==> src/rtl/std_div_pipe_if.sv <==
// std_div_pipe_if: go/done handshake plus operand and result buses for the iterative divider.
// Latency: none, this is wiring only.
// Backpressure: none; the client holds go until it observes the one-cycle done pulse.
interface std_div_pipe_if #(
  parameter int WIDTH = 32
);
  logic             go;
  logic [WIDTH-1:0] left;
  logic [WIDTH-1:0] right;
  logic [WIDTH-1:0] out_quotient;
  logic [WIDTH-1:0] out_remainder;
  logic             done;

  modport master (
    output go,
    output left,
    output right,
    input  out_quotient,
    input  out_remainder,
    input  done
  );

  modport slave (
    input  go,
    input  left,
    input  right,
    output out_quotient,
    output out_remainder,
    output done
  );
endinterface

==> src/rtl/std_div_pipe.sv <==
// std_div_pipe: iterative restoring unsigned divider giving quotient and remainder of WIDTH bits.
// Latency: WIDTH cycles from the go capture edge to the one-cycle done pulse; one op per WIDTH+2 cycles.
// Backpressure: none; go is sampled only in IDLE and is not queued, results hold until the next done.
module std_div_pipe #(
  parameter int WIDTH = 32
) (
  input  logic          clk,
  input  logic          reset,
  std_div_pipe_if.slave bus
);

  localparam int CW = $clog2(WIDTH + 1);
  localparam logic [CW-1:0] CNT_LOAD = CW'(WIDTH);
  localparam logic [CW-1:0] CNT_ONE  = CW'(1);

  typedef enum logic [1:0] {
    IDLE = 2'd0,
    BUSY = 2'd1,
    DONE = 2'd2
  } state_t;

  state_t state;

  // The dividend register doubles as the quotient register: dividend bits leave at the
  // top while quotient bits enter at the bottom, so after WIDTH steps it holds the quotient.
  logic [WIDTH-1:0] dvd_q;
  logic [WIDTH-1:0] dvs_q;
  logic [WIDTH-1:0] rem_q;
  logic [CW-1:0]    cnt_q;

  logic [WIDTH:0]   r_trial;
  logic [WIDTH-1:0] r_diff;
  logic             borrow;
  logic             take;
  logic [WIDTH-1:0] rem_next;
  logic [WIDTH-1:0] quo_next;

  // One restoring step. The trial remainder is WIDTH+1 bits; its top bit set means it
  // already exceeds any WIDTH-bit divisor, so only the low WIDTH bits need subtracting.
  // With a zero divisor the subtract never borrows, giving all-ones quotient and
  // the dividend as remainder without a dedicated path.
  always_comb begin
    r_trial          = {rem_q, dvd_q[WIDTH-1]};
    {borrow, r_diff} = {1'b0, r_trial[WIDTH-1:0]} - {1'b0, dvs_q};
    take             = r_trial[WIDTH] | ~borrow;
    rem_next         = take ? r_diff : r_trial[WIDTH-1:0];
    quo_next         = (dvd_q << 1) | WIDTH'(take);
  end

  // Control FSM, operand capture and registered results; reset discards any op in flight.
  always_ff @(posedge clk or negedge reset) begin
    if (!reset) begin
      state             <= IDLE;
      dvd_q             <= '0;
      dvs_q             <= '0;
      rem_q             <= '0;
      cnt_q             <= '0;
      bus.out_quotient  <= '0;
      bus.out_remainder <= '0;
      bus.done          <= 1'b0;
    end else begin
      bus.done <= 1'b0;
      case (state)
        IDLE: begin
          if (bus.go) begin
            dvd_q <= bus.left;
            dvs_q <= bus.right;
            rem_q <= '0;
            cnt_q <= CNT_LOAD;
            state <= BUSY;
          end
        end
        BUSY: begin
          dvd_q <= quo_next;
          rem_q <= rem_next;
          cnt_q <= cnt_q - CNT_ONE;
          if (cnt_q == CNT_ONE) begin
            bus.out_quotient  <= quo_next;
            bus.out_remainder <= rem_next;
            bus.done          <= 1'b1;
            state             <= DONE;
          end
        end
        DONE: begin
          state <= IDLE;
        end
        default: begin
          state <= IDLE;
        end
      endcase
    end
  end

endmodule

==> src/flat_wrapper.sv <==
// flat-port wrapper written by rule: the top's interface ports become plain ports
module std_div_pipe_flat 
#(
  parameter int WIDTH = 32
)
  (clk, reset, bus_go, bus_left, bus_right, bus_out_quotient, bus_out_remainder, bus_done);
  std_div_pipe_if #(.WIDTH(WIDTH)) bus_i ();
  input  logic clk;
  input  logic reset;
  input wire logic [$bits(bus_i.go)-1:0] bus_go;
  input wire logic [$bits(bus_i.left)-1:0] bus_left;
  input wire logic [$bits(bus_i.right)-1:0] bus_right;
  output wire logic [$bits(bus_i.out_quotient)-1:0] bus_out_quotient;
  output wire logic [$bits(bus_i.out_remainder)-1:0] bus_out_remainder;
  output wire logic [$bits(bus_i.done)-1:0] bus_done;
  assign bus_i.go = bus_go;
  assign bus_i.left = bus_left;
  assign bus_i.right = bus_right;
  assign bus_out_quotient = bus_i.out_quotient;
  assign bus_out_remainder = bus_i.out_remainder;
  assign bus_done = bus_i.done;
  std_div_pipe #(.WIDTH(WIDTH)) u_core (.clk(clk), .reset(reset), .bus(bus_i));
endmodule
==> config.mk <==
export PLATFORM = ihp-sg13g2
export DESIGN_NAME = std_div_pipe_flat
export DESIGN_NICKNAME = d
export VERILOG_FILES = /design/src/rtl/std_div_pipe_if.sv /design/src/rtl/std_div_pipe.sv /design/src/flat_wrapper.sv
export SDC_FILE = /design/constraint.sdc
export NUM_CORES = 1
export LEC_CHECK = 0
export ABC_AREA = 0
export BUFFER_PORTS_ARGS = -buffer_cell sg13g2_buf_4
export CAP_MARGIN = 15
export CELL_PAD_IN_SITES_DETAIL_PLACEMENT = 0
export CELL_PAD_IN_SITES_GLOBAL_PLACEMENT = 1
export CORE_MARGIN = 20
export CORE_UTILIZATION = 50
export CTS_CLUSTER_DIAMETER = 40
export DETAILED_ROUTE_END_ITERATION = 7
export GPL_TIMING_DRIVEN = 0
export PLACE_DENSITY = 0.91
export SYNTH_ARGS = -nofsm -noshare
export SYNTH_HDL_FRONTEND = slang
export SYNTH_SLANG_ARGS = --single-unit
==> constraint.sdc <==
create_clock -name clk -period 5.8 [get_ports clk]
set_clock_uncertainty 0.1 [all_clocks]
set_input_delay 0.29 -clock clk [delete_from_list [all_inputs] [get_ports clk]]
set_output_delay 0.29 -clock clk [all_outputs]
set_load 0.05 [all_outputs]
---- Yosys cells after proc, flatten, opt, wreduce, memory -nomap -nowiden ----
Index checks and enable logic that the tools add are counted.
cells by class
  add/sub/neg operators ................... 2
  multiply operators ...................... 0
  div/mod/pow operators ................... 0
  $lt $le $gt $ge ......................... 0
  equal/unequal tests ..................... 4
  shifts and indexed selects .............. 0
  multiplexer cells ....................... 12
  bitwise gates (word level) .............. 3
  reductions and logical operators ........ 6
operator list
  kind                   count
  $pmux W32 S2           2
  $mux W32               3
  $sub A32 B32 Y33       1
  $or A32 B1 Y32         1
  $pmux W6 S2            1
  $reduce_and A2 Y1      4
  $eq A6 B1 Y1 const B   1
  $mux W6                1
  $sub A6 B1 Y6 const B  1
  $mux W2                2
  $pmux W2 S2            1
  $eq A2 B1 Y1 const B   1
  $logic_not A2 Y1       1
  $mux W1                2
  $ne A2 B1 Y1 const B   1
  $ne A2 B2 Y1 const B   1
  $reduce_bool A2 Y1     1
  $not A1 Y1             1
  $or A1 B1 Y1           1
storage, ports and cells
  register bits after elaboration ......... 169
  bits in latches ......................... 0
  memory bits (writable) .................. 0
  ROM bits ................................ 0
  input port bits ......................... 67
  output and inout port bits .............. 65
  logic and storage cells ................. 35
  memories ................................ 0

---- Longest topological paths before layout ----
Gate-level depths: netlist of run 1.
  depth in word-level cells ............... 5
  depth in mapped cells ................... 14
  gate-level depth less buffers ........... 11

---- Worst setup path after synthesis of run 1 ----
Ideal clock, no wire load.
  path type ............................... flip-flop to flip-flop
  start ................................... reg u_core.rem_q[0]
  end ..................................... reg u_core.bus.out_remainder[17] (netlist name)
  library setup time ...................... 0.121 ns
  arrival ................................. 1.795 ns
  required time ........................... 5.579 ns
  path slack .............................. 3.784 ns
  cell stages (with the launch flop) ...... 13
  buffers on the path ..................... 2
  clock period less this slack ............ 2.016 ns
  cell sequence ........................... dfrbpq_1 -> buf_8 -> a221oi_1 -> a221oi_1 -> or4_1 -> a221oi_1 -> and2_1 -> buf_2 -> a22oi_1 -> o21ai_1 -> xnor2_1 -> mux2_1 -> nand2b_1
between the ends
  cells in the longest elaborated chain, start to end .. 4
ends and longest elaborated chain
  element                 RTL line            text
  from (decl)             std_div_pipe.sv:28  logic [WIDTH-1:0] rem_q;
  from (signal assigned)  std_div_pipe.sv:75  rem_q <= rem_next;
  $sub A32 B32 Y33 (*)    std_div_pipe.sv:44  {borrow, r_diff} = {1'b0, r_trial[WIDTH-1:0]} - {1'b0, dvs_q};
  $not A1 Y1              std_div_pipe.sv:45  take = r_trial[WIDTH] | ~borrow;
  $or A1 B1 Y1            std_div_pipe.sv:45
  $mux W32 (*)            std_div_pipe.sv:46  rem_next = take ? r_diff : r_trial[WIDTH-1:0];
Every way passes the cells marked *; elsewhere a longest branch is shown, timed or not.
A chain may end at the register's enable or synchronous reset.

---- Worst setup path in the final report of run 1 ----
  start ................................... reg u_core.rem_q[0]
  end ..................................... reg u_core.bus.out_remainder[21] (netlist name)
between the ends
  cells in the longest elaborated chain, start to end .. 4
ends and longest elaborated chain
  element               RTL line
  $sub A32 B32 Y33 (*)  std_div_pipe.sv:44
  $not A1 Y1            std_div_pipe.sv:45
  $or A1 B1 Y1          std_div_pipe.sv:45
  $mux W32 (*)          std_div_pipe.sv:46
Marked as above.

==> metrics.cfg, run 1 <==
[power]
p_per_area_nw_per_um2 = 325
ir_drop_mv = 4.43
p_leak_nw = 849

[sta]
drv_fanout = 1
layout_setup_ws_ns = 2.75
post-route-period-util_pct = 52.7
slew_headroom_pct = 84.5
tightest_slew_ns = 0.389
hold_viol_final = 0
grt_setup_unrepaired = no
totalNegativeSetupSlack_ns = 0
setup_viol_count_final = 0
post-route-min-period_ns = 3.05
fin_hold_ws_ns = 0.0250
fmax_ghz = 0.327
drv_slew = 0

[layout]
fin_util_pct = 65.9
multi_input_area_um2 = 7180
stdcell_area_um2 = 21100
final_cell_mix = 169 x dfrbpq_1, 147 x nand2_1, 146 x o21ai_1
area_growth_pct = 29.2
seqCellArea_um2 = 8280
fillers = 1580
final_common_cell = dfrbpq_1
diodes = 0
drive_above_1_share_pct = 15.4
finalNetCount = 1379

[placed_design]
port_buffers = 131
dpl_worst_slack_ns = 2.79
hpwlAfterDp_mm = 28.7
gp_congestion = 0.507
placed_cell_area_um2 = 18800

[synthesis]
synth_top_area_share_pct = 50.6
syn-num-nets = 1075
synth-seq-cells = 169
netlist_area_um2 = 16400
synth_area_leader_cell = dfrbpq_1
syn_avg_cell_area_um2 = 16.2
yosys_warnings = 1
yosysSeqAreaShare_pct = 50.6
synthTopCellsByArea = dfrbpq_1 51%, o21ai_1 8.1%, nand2_1 6.5%
ys_types = 34
syn_inst = 1008

[floorplan]
dieArea_um2 = 48800
rows = 47
core_um2 = 32100
die_width_um = 221
pin_count = 132
start_util_pct = 51.0
taps = 0
die_y_um = 221

[grt]
grt_pass1_wl_mm = 57.7
antenna_found_initial = 0
grtUsageTotal_pct = 10.3
gr-total-overflow = 0
grt_start_max_net_pins = 17
grt_pass1_vias = 8286

[clock_tree]
cts-resized-gates = 0
post-cts-setup-buffer-count = 0
clockBufferDepth = 3
cts_hold_buf = 34
cts_inserted_buffers = 49
clk_pin_slew_ns = 0.03
clkLatencyLatePin_ns = 0.39
clock-sinks = 169
cts_tree = built
htreeDepth = 5
clock-root-buffer = buf_8

[worst_setup_path]
crit_path_max_fanout = 8
critPathLaunchType = register
timing.critical_path.to = u_core.bus.out_remainder[21]$_DFFE_PN0P_
r2r-start = u_core.rem_q[0]$_DFFE_PN0P_
reg2regPathDepth = 15
rr_endpoint = u_core.bus.out_remainder[21]$_DFFE_PN0P_
critPathLaunch = u_core.rem_q[0]$_DFFE_PN0P_
required_ns = 5.93
ff2ff_setup_slack_ns = 2.75
end_kind = register
arrival_ns = 3.18
critical_path_class = reg2reg

[run_status]
violations = fanout limit
status = complete, but fails checks

[route]
finalWirelength_mm = 37.7
routed_via_density = 6.13
first_pass_iters = 5
avgRoutedWirePerCell_um = 28.6
drt_iter0_drc = 430
drc = 0
vias = 8082
ant_nets = 0

[job]
drv_cap = 0

[worst_hold_path]
hp-class = in2reg
min-delay-start = bus_right[23]

-- cells in the mapped netlist --
master,count
nor4_1,4
a21oi_2,2
a21o_1,10
and2_1,38
buf_1,57
buf_4,6
nand3_1,17
a22oi_1,14
nand4_1,7
a221oi_1,16
nand3b_1,6
buf_2,5
xnor2_1,45
or2_1,3
nor4_2,1
buf_8,5
and4_1,1
xor2_1,6
nor2_1,56
or3_1,6
nor2b_1,22
nand2b_1,33
o21ai_1,146
nor3_2,1
inv_1,41
nand2b_2,1
nand2_1,147
and3_1,4
a21oi_1,72
or4_1,2
inv_2,2
nor3_1,15
mux2_1,48
dfrbpq_1,169
-- registers in the layout (all words and copies together) (netlist names) --
signal                    flops
u_core.bus.done               1
u_core.bus.out_quotient      32
u_core.bus.out_remainder     32
u_core.cnt_q                  6
u_core.dvd_q                 32
u_core.dvs_q                 32
u_core.rem_q                 32
u_core.state                  2
-- where the power goes --
group	internal, W	total (W)	switching (W)
Sequential	0.00240	0.00263	0.000227
Clock	0.000823	0.00122	0.000393
Combinational	0.00127	0.00303	0.00176
Total	0.00450	0.00688	0.00238
-- metrics by stage --
stage / instances / power, W
6_report: 1319 / 0.00688
5_1_grt: 1319 / 0.00727
4_1_cts: 1305 / 0.00687
3_5_place_dp: 1213 / 0.00561
3_3_place_gp: 1139 / 0.00547
2_1_floorplan: 1008 / 0.00474
-- cell type report --
class,count,area share [%]
inverter,43,1.12
clock inverter,9,0.232
sequential,169,39.2
timing repair buffer,253,15.2
multi-input combinational,723,34.0
clock buffer,49,7.12
buffer,73,3.14
-- cell families after synthesis --
kind of cell	share of synthesized area (%)
compound gates	15.4
xor+xnor	4.52
buf+inv	5.51
flops	50.6
mux	5.32
simple gates	18.7
-- how the worst min path moves through the flow --
stage,slack (ns),depth (start not counted),end
after floorplan,0.17,2,u_core.dvd_q[10]$_DFFE_PN0P_
after global placement,0.18,2,u_core.bus.out_remainder[31]$_DFFE_PN0P_
after detailed placement,0.18,2,u_core.bus.out_remainder[4]$_DFFE_PN0P_
after CTS,0.0003,3,u_core.dvd_q[7]$_DFFE_PN0P_
after global routing,0.003,3,u_core.dvd_q[16]$_DFFE_PN0P_
final,0.03,2,u_core.dvs_q[23]$_DFFE_PN0P_
-- critical path, stage by stage (launching register included) --
cell      delay, ns
dfrbpq_1       0.18
buf_8          0.08
a221oi_1       0.25
a221oi_1       0.27
a22oi_1        0.26
nand3_1        0.23
nand3_1        0.14
nand4_1        0.15
a21oi_2        0.13
buf_8          0.11
buf_1          0.26
buf_8          0.16
buf_1          0.22
nor2_1         0.11
xnor2_1        0.14
o21ai_1        0.12
-- layer usage --
layer / share of wire [%] / wire, um / global-route usage (%)
Metal2: 52 / 19700 / 25.7
Metal5: 0.040 / 15 / 0
Metal4: 3.4 / 1280 / 0.491
Metal3: 44 / 16600 / 16.1
No activity file was read; power rests on OpenSTA's default activity.
==> run 2: changes to the inputs <==
- ABC_AREA: 0 -> 1
- CORE_UTILIZATION: 50 -> 45
- PLACE_DENSITY: 0.91 -> 0.84
- clock period: 5.8 -> 3.1 ns (I/O delays scaled with it)
==> run 2 against run 1 <==
- the flow still finishes with violations (fanout limit)
- global-route usage shrank 1.2 points
- first-iteration DRC count is 18% lower
- cell area increased by 2.1%
- area after synthesis fell by 5.7%
- clock power is 86% higher
- fmax fell by 0.78%
- sequential power grew 10%
- total power decreased by 21%
- register-to-register slack got worse by 2.7 ns
- largest power group is now sequential cells
==> metrics.cfg, run 2 <==
[route]
drt-metal2-wl_mm = 19.1  ; -3.3%
ant_nets = 0  ; unchanged
finalWirelength_mm = 36.3  ; -3.7%
wl_metal3_mm = 16.0  ; -4.0%
metal4WireLength_mm = 1.22  ; -4.8%
drc = 0  ; unchanged
top_layer_used = Metal5
first_pass_iters = 4  ; -1
vias = 8010  ; -0.89%
drt_iter0_drc = 351  ; -18%
avgRoutedWirePerCell_um = 25.9  ; -9.3%
routed_via_density = 5.72  ; -6.7%

[synthesis]
synth.most_common_cell = nand2_1
syn_avg_cell_area_um2 = 15.7  ; -3.5%
synthTopCellsByArea = dfrbpq_1 54%, nand2_1 8.9%, o21ai_1 7.6%
syn-num-nets = 1052  ; -2.1%
ys.flop_type = dfrbpq_1
yosysSeqAreaShare_pct = 53.6  ; +3.0 points
synth_area_leader_cell = dfrbpq_1
synth_top_area_share_pct = 53.6  ; +3.0 points
ys_top_cells_by_count = 189 x nand2_1, 169 x dfrbpq_1, 129 x o21ai_1, 96 x nor2_1, 92 x inv_1
synth-seq-cells = 169  ; unchanged
netlist_area_um2 = 15400  ; -5.7%
ys_types = 26  ; -24%
yosys_warnings = 1  ; unchanged
syn_inst = 985  ; -2.3%

[layout]
drive_above_1_share_pct = 19.0  ; +3.6 points
finalNonFillerCells = 1401  ; +6.2%
final_common_cell = buf_1
fillers = 1672  ; +5.8%
final_cell_mix = 190 x buf_1, 168 x nand2_1, 165 x dfrbpq_1
area_growth_pct = 39.8
finalNetCount = 1461  ; +5.9%
diodes = 0  ; unchanged

[sta]
tightest_slew_ns = 0.297  ; -0.0919 ns
drv_slew = 0  ; unchanged
fmax_ghz = 0.325  ; -0.78%
grt_setup_unrepaired = yes
post-route-min-period_ns = 3.08  ; +0.0240 ns
drv_fanout = 1  ; unchanged
totalNegativeSetupSlack_ns = 0  ; unchanged
post-route-period-util_pct = 99.3  ; +47 points
setup_viol_count_final = 0  ; unchanged
hold_viol_final = 0  ; unchanged
slew_headroom_pct = 88.2  ; +3.7 points

[worst_setup_path]
required_ns = 3.24  ; -2.69 ns
crit_path_max_fanout = 2  ; -6
arrival_ns = 3.22  ; +0.04 ns
critPathMaxStageDelay_ns = 0.19  ; -0.08 ns
critPathLaunchType = register
end_kind = register
critical_path_class = reg2reg
cp_common_cell = buf_1
cp_slowest_cell = dfrbpq_2

[grt]
antenna_found_initial = 0  ; unchanged
grt_pass1_wl_mm = 54.0  ; -6.5%
grtUsageTotal_pct = 9.11  ; -1.2 points
grt_start_max_net_pins = 17  ; unchanged
gr-total-overflow = 0  ; unchanged
grt_pass1_vias = 8058  ; -2.8%

[placed_design]
placedCellCount = 1192  ; -1.7%
port_buffers = 131  ; unchanged
gp_congestion = 0.550  ; +8.3%
hpwlAfterDp_mm = 26.4  ; -8.1%

[clock_tree]
htreeDepth = 5  ; unchanged
clock-sinks = 169  ; unchanged
cts_inserted_buffers = 49  ; unchanged
cts_tree = built
clkLatencyLatePin_ns = 0.37  ; -0.02 ns
clock-root-buffer = buf_8
clockBufferDepth = 3  ; unchanged
clk_pin_slew_ns = 0.03  ; about the same

[run_status]
status = complete, but fails checks
violations = fanout limit

[floorplan]
die_y_um = 225  ; +1.9%
die_width_um = 225  ; +1.9%
pin_count = 132  ; unchanged
dieArea_um2 = 50700  ; +3.9%
rows = 48  ; +2.1%
start_util_pct = 46.0  ; -5.0 points
core_um2 = 33500  ; +4.6%
taps = 0  ; unchanged

[power]
p_per_area_nw_per_um2 = 251  ; -23%
ir_drop_mv = 4.82  ; +8.9%
p_leak_nw = 928  ; +9.4%

[worst_hold_path]
hp-class = in2reg

[job]
drv_cap = 0  ; unchanged

-- run 2: cell type report --
class | instances | area (um^2) | share of cell area, %
inverter | 96 | 541 | 2.51
clock buffer | 49 | 1500 | 6.97
sequential | 169 | 8290 | 38.4
buffer | 53 | 697 | 3.23
timing repair buffer | 358 | 4430 | 20.5
multi-input combinational | 667 | 6070 | 28.1
clock inverter | 9 | 49.0 | 0.227
-- run 2: layer usage --
metal | global-route usage [%] | vias to the layer above
Metal2 | 22.3 | 3667
Metal5 | 0 | -
Metal1 | - | 4155
Metal3 | 14.9 | 184
Metal4 | 0.0863 | 4
-- run 2: timing repair --
item                                    CTS  global route
endpoints found under the setup margin   58            65
hold endpoints to repair                 64             0
hold buffers                             64             0
pin swaps                                 3            25
setup buffers                             4            84
gates resized for setup                   7            55
-- run 2: worst max-delay path, delay by kind of cell (launching register included) --
| kind | cells | cell delay, ns |
|---|---|---|
| buffers and inverters | 34 | 2.26 |
| DFF | 1 | 0.19 |
| AOI/OAI and AO/OA | 2 | 0.19 |
| and+or+nand+nor | 2 | 0.10 |
| xor gates and xnor gates | 1 | 0.09 |
-- run 2: metrics by stage --
| stage | instance area (um^2) | worst slack (ns) | power [W] | hold slack, ns | util (%) |
|---|---|---|---|---|---|
| floorplan | 15400 | 0.550 | 0.00300 | 0.152 | - |
| global placement | 17300 | 0.143 | 0.00309 | 0.181 | 51.7 |
| detailed placement | 17900 | -0.119 | 0.00310 | 0.184 | 53.3 |
| CTS | 20500 | 0.00580 | 0.00542 | 0.0835 | 61.2 |
| global route | 21600 | -0.156 | 0.00556 | 0.115 | 64.3 |
| finish | 21600 | 0.0215 | 0.00541 | 0.108 | 64.3 |
-- run 2: final timing paths --
kind                                                              start                                      end  slack [ns]  cells after the start
min in group asynchronous                                         reset             u_core.dvd_q[20]$_DFFE_PN0P_        0.21                      3
worst min register to register  u_core.bus.out_quotient[29]$_DFFE_PN0P_  u_core.bus.out_quotient[29]$_DFFE_PN0P_        0.19                      2
worst max-delay path                       u_core.dvd_q[31]$_DFFE_PN0P_              u_core.rem_q[1]$_DFFE_PN0P_        0.02                     39
worst max register to register             u_core.dvd_q[31]$_DFFE_PN0P_              u_core.rem_q[1]$_DFFE_PN0P_        0.02                     39
worst min-delay path                                             bus_go             u_core.dvd_q[31]$_DFFE_PN0P_        0.11                      4
max in group asynchronous                                         reset              u_core.dvd_q[7]$_DFFE_PN0P_        1.86                      6
-- run 2: logic make-up (layout without fill, tap and decap cells) --
logic type / Yosys count / count (layout) / share of synthesized area (%)
muxes: 17 / 17 / 2.00
buffers and inverters: 149 / 565 / 7.55
DFF: 169 / 169 / 53.6
AOI/OAI and AO/OA: 240 / 240 / 14.6
xor gates and xnor gates: 31 / 31 / 2.92
and+or+nand+nor: 379 / 379 / 19.3
-- run 2: power breakdown --
group          switching, W  total [W]  internal [W]
sequential       0.00000731    0.00290       0.00289
clock              0.000733    0.00227       0.00154
combinational      0.000111   0.000241      0.000129
==> run 3: changes to the inputs <==
- ABC_AREA: 1 -> unset
- CORE_ASPECT_RATIO: unset -> 2
- CORE_UTILIZATION: 45 -> 46
- PLACE_DENSITY: 0.84 -> 0.85
- clock period: 3.1 -> 3.5 ns (I/O delays scaled with it)
==> run 3 against run 2 <==
- the flow still finishes with violations (fanout limit)
- final cell count shrank 4.7%
- core utilization shrank 2.6 points
- global-route usage grew 0.75 points
- die area grew 4.9%
- worst hold slack gained 0.035 ns
- clock power shrank 11%
- sequential share of layout area grew 0.26 points
- critical path type unchanged
- fmax shrank 0.77%
- sequential power grew 51%
==> metrics.cfg, run 3 (same netlist as run 1, synthesis figures left out) <==
[run_status]
status = complete, but fails checks
violations = fanout limit

[grt]
gr-total-overflow = 0  ; unchanged
use_metal4_pct = 0.283  ; +0.20 points
use_metal2_pct = 28.1  ; +5.9 points
grtUsageTotal_pct = 9.86  ; +0.75 points
busiest_layer = Metal2
grt_pass1_wl_mm = 59.3  ; +9.7%
antenna_found_initial = 0  ; unchanged
grt_start_max_net_pins = 17  ; unchanged
grt_use_metal3_pct = 13.0  ; -1.9 points
grt_pass1_vias = 8414  ; +4.4%

[worst_setup_path]
cp_slowest_cell = a221oi_1
arrival_ns = 3.24  ; +0.02 ns
r2r-start = u_core.rem_q[16]$_DFFE_PN0P_
ff2ff_setup_slack_ns = 0.40  ; +0.38 ns
cp_num_buf_inv = 6  ; -82%
path_cells = buf_1 > buf_1 > a221oi_1 > o21ai_1 > a221oi_1 > nand3_1 > nand3_1 > nand4_1 > a21oi_2 > buf_8 > buf_1 > buf_8 > buf_1 > nor2_1 > xnor2_1 > o21ai_1
required_ns = 3.63  ; +0.39 ns
path_depth = 16  ; -59%
cp_top_family = buffers and inverters
critPathLaunchType = register
crit_path_max_fanout = 8  ; +6
critical_path_class = reg2reg
reg2regPathDepth = 16  ; -59%
end_kind = register
timing.critical_path.to = u_core.rem_q[13]$_DFFE_PN0P_
critPathLaunch = u_core.rem_q[16]$_DFFE_PN0P_
cp_common_cell = buf_1
rr_endpoint = u_core.rem_q[13]$_DFFE_PN0P_
critPathMaxStageDelay_ns = 0.31  ; +0.12 ns

[route]
finalWirelength_mm = 38.7  ; +6.6%
first_pass_iters = 4  ; unchanged
routed_via_density = 6.31  ; +10%
drt_iter0_drc = 496  ; +41%
drc = 0  ; unchanged
avgRoutedWirePerCell_um = 29.0  ; +12%
vias = 8418  ; +5.1%
ant_nets = 0  ; unchanged

[clock_tree]
clkLatencyLatePin_ns = 0.37  ; about the same
htreeDepth = 5  ; unchanged
clock-sinks = 169  ; unchanged
post-cts-setup-buffer-count = 0  ; -4
clockBufferDepth = 3  ; unchanged
clk_pin_slew_ns = 0.03  ; about the same
cts_inserted_buffers = 49  ; unchanged
cts_tree = built
clock-root-buffer = buf_8

[layout]
drive_above_1_share_pct = 15.2  ; -3.8 points
fillers = 1805  ; +8.0%
final_common_cell = dfrbpq_1
area_growth_pct = 30.8
stdcell_area_um2 = 21400  ; -0.77%
finalNetCount = 1395  ; -4.5%
final_cell_mix = 169 x dfrbpq_1, 147 x nand2_1, 146 x o21ai_1
fin_util_pct = 61.7  ; -2.6 points
diodes = 0  ; unchanged
finalNonFillerCells = 1335  ; -4.7%

[sta]
grt_setup_unrepaired = no
fmax_ghz = 0.322  ; -0.77%
tightest_slew_ns = 0.350  ; +0.0531 ns
post-route-period-util_pct = 88.6  ; -11 points
setup_viol_count_final = 0  ; unchanged
hold_viol_final = 0  ; unchanged
totalNegativeSetupSlack_ns = 0  ; unchanged
layout_setup_ws_ns = 0.398  ; +0.376 ns
drv_slew = 0  ; unchanged
slew_headroom_pct = 86.0  ; -2.1 points
post-route-min-period_ns = 3.10  ; +0.0238 ns
drv_fanout = 1  ; unchanged

[floorplan]
taps = 0  ; unchanged
die_y_um = 307  ; +36%
pin_count = 132  ; unchanged
core_um2 = 34700  ; +3.4%
dieArea_um2 = 53200  ; +4.9%
die_width_um = 173  ; -23%
start_util_pct = 47.2  ; +1.2 points
rows = 69  ; +44%

[power]
p_per_area_nw_per_um2 = 534  ; +110%
p_int_w = 0.00746  ; +63%
p_leak_nw = 988  ; +6.4%
power.switching_w = 0.00398  ; +370%
combPwrFrac_pct = 44.2  ; +40 points
clkPwrFrac_pct = 17.6  ; -24 points
ir_drop_mv = 6.58  ; +36%
switching_share_pct = 34.8  ; +19 points
seqPwrFrac_pct = 38.2  ; -15 points

[job]
drv_cap = 0  ; unchanged

[worst_hold_path]
hp-class = in2reg

[placed_design]
dpl_worst_slack_ns = 0.425  ; +0.544 ns
gp_congestion = 0.526  ; -4.3%
hpwlAfterDp_mm = 30.1  ; +14%
port_buffers = 131  ; unchanged
placedCellCount = 1212  ; +1.7%
placed_cell_area_um2 = 18800  ; +5.1%

run 3: final cells by class:
cell class                      count  area (um^2)  area share (%)
Multi-Input combinational cell    723         7180            33.6
Inverter                           43          238            1.11
Clock inverter                      9         49.0           0.229
Clock buffer                       49         1500            7.03
Buffer                             73          664            3.10
Sequential cell                   169         8280            38.7
Timing Repair Buffer              269         3490            16.3
run 3: worst min-delay path by stage:
| stage | startpoint | end | cells past startpoint |
|---|---|---|---|
| 6_report | bus_go | u_core.rem_q[11]$_DFFE_PN0P_ | 6 |
| 5_1_grt | bus_go | u_core.rem_q[10]$_DFFE_PN0P_ | 6 |
| 4_1_cts | bus_go | u_core.rem_q[11]$_DFFE_PN0P_ | 6 |
| 3_5_place_dp | u_core.bus.out_remainder[9]$_DFFE_PN0P_ | u_core.bus.out_remainder[9]$_DFFE_PN0P_ | 2 |
| 3_3_place_gp | u_core.bus.out_remainder[8]$_DFFE_PN0P_ | u_core.bus.out_remainder[8]$_DFFE_PN0P_ | 2 |
| 2_1_floorplan | reset | u_core.bus.done$_DFF_PN0_ | 0 |
run 3: through the flow:
step | power (W) | hold slack (ns)
floorplan | 0.00786 | 0.171
global placement | 0.00917 | 0.173
global route | 0.0121 | 0.130
CTS | 0.0115 | 0.115
finish | 0.0114 | 0.143
detailed placement | 0.00937 | 0.178
run 3: power by group through the flow:
| stage | Clock (W) | Sequential (W) | Combinational (W) |
|---|---|---|---|
| 3_3_place_gp | 0 | 0.00438 | 0.00479 |
| 6_report | 0.00201 | 0.00437 | 0.00506 |
| 4_1_cts | 0.00203 | 0.00437 | 0.00506 |
| 2_1_floorplan | 0 | 0.00476 | 0.00310 |
| 3_5_place_dp | 0 | 0.00439 | 0.00499 |
| 5_1_grt | 0.00211 | 0.00444 | 0.00554 |
run 3: metal layers:
layer | up-vias | share of wire (%) | routed length (um)
Metal1 | 4199 | - | -
Metal2 | 3957 | 56 | 21600
Metal3 | 262 | 39 | 14900
Metal4 | 0 | 5.5 | 2130
Metal5 | - | 0 | 0
run 3: tightest hold or removal path, delay by kind of cell:
kind | cells | cell delay (ns)
buf+inv | 3 | 0.26
simple gates | 1 | 0.05
compound gates | 2 | 0.09
run 3: timing repair:
item / CTS / global route
hold buffers: 65 / 0
resized for setup: 0 / 0
endpoints found under the hold margin: 64 / 0
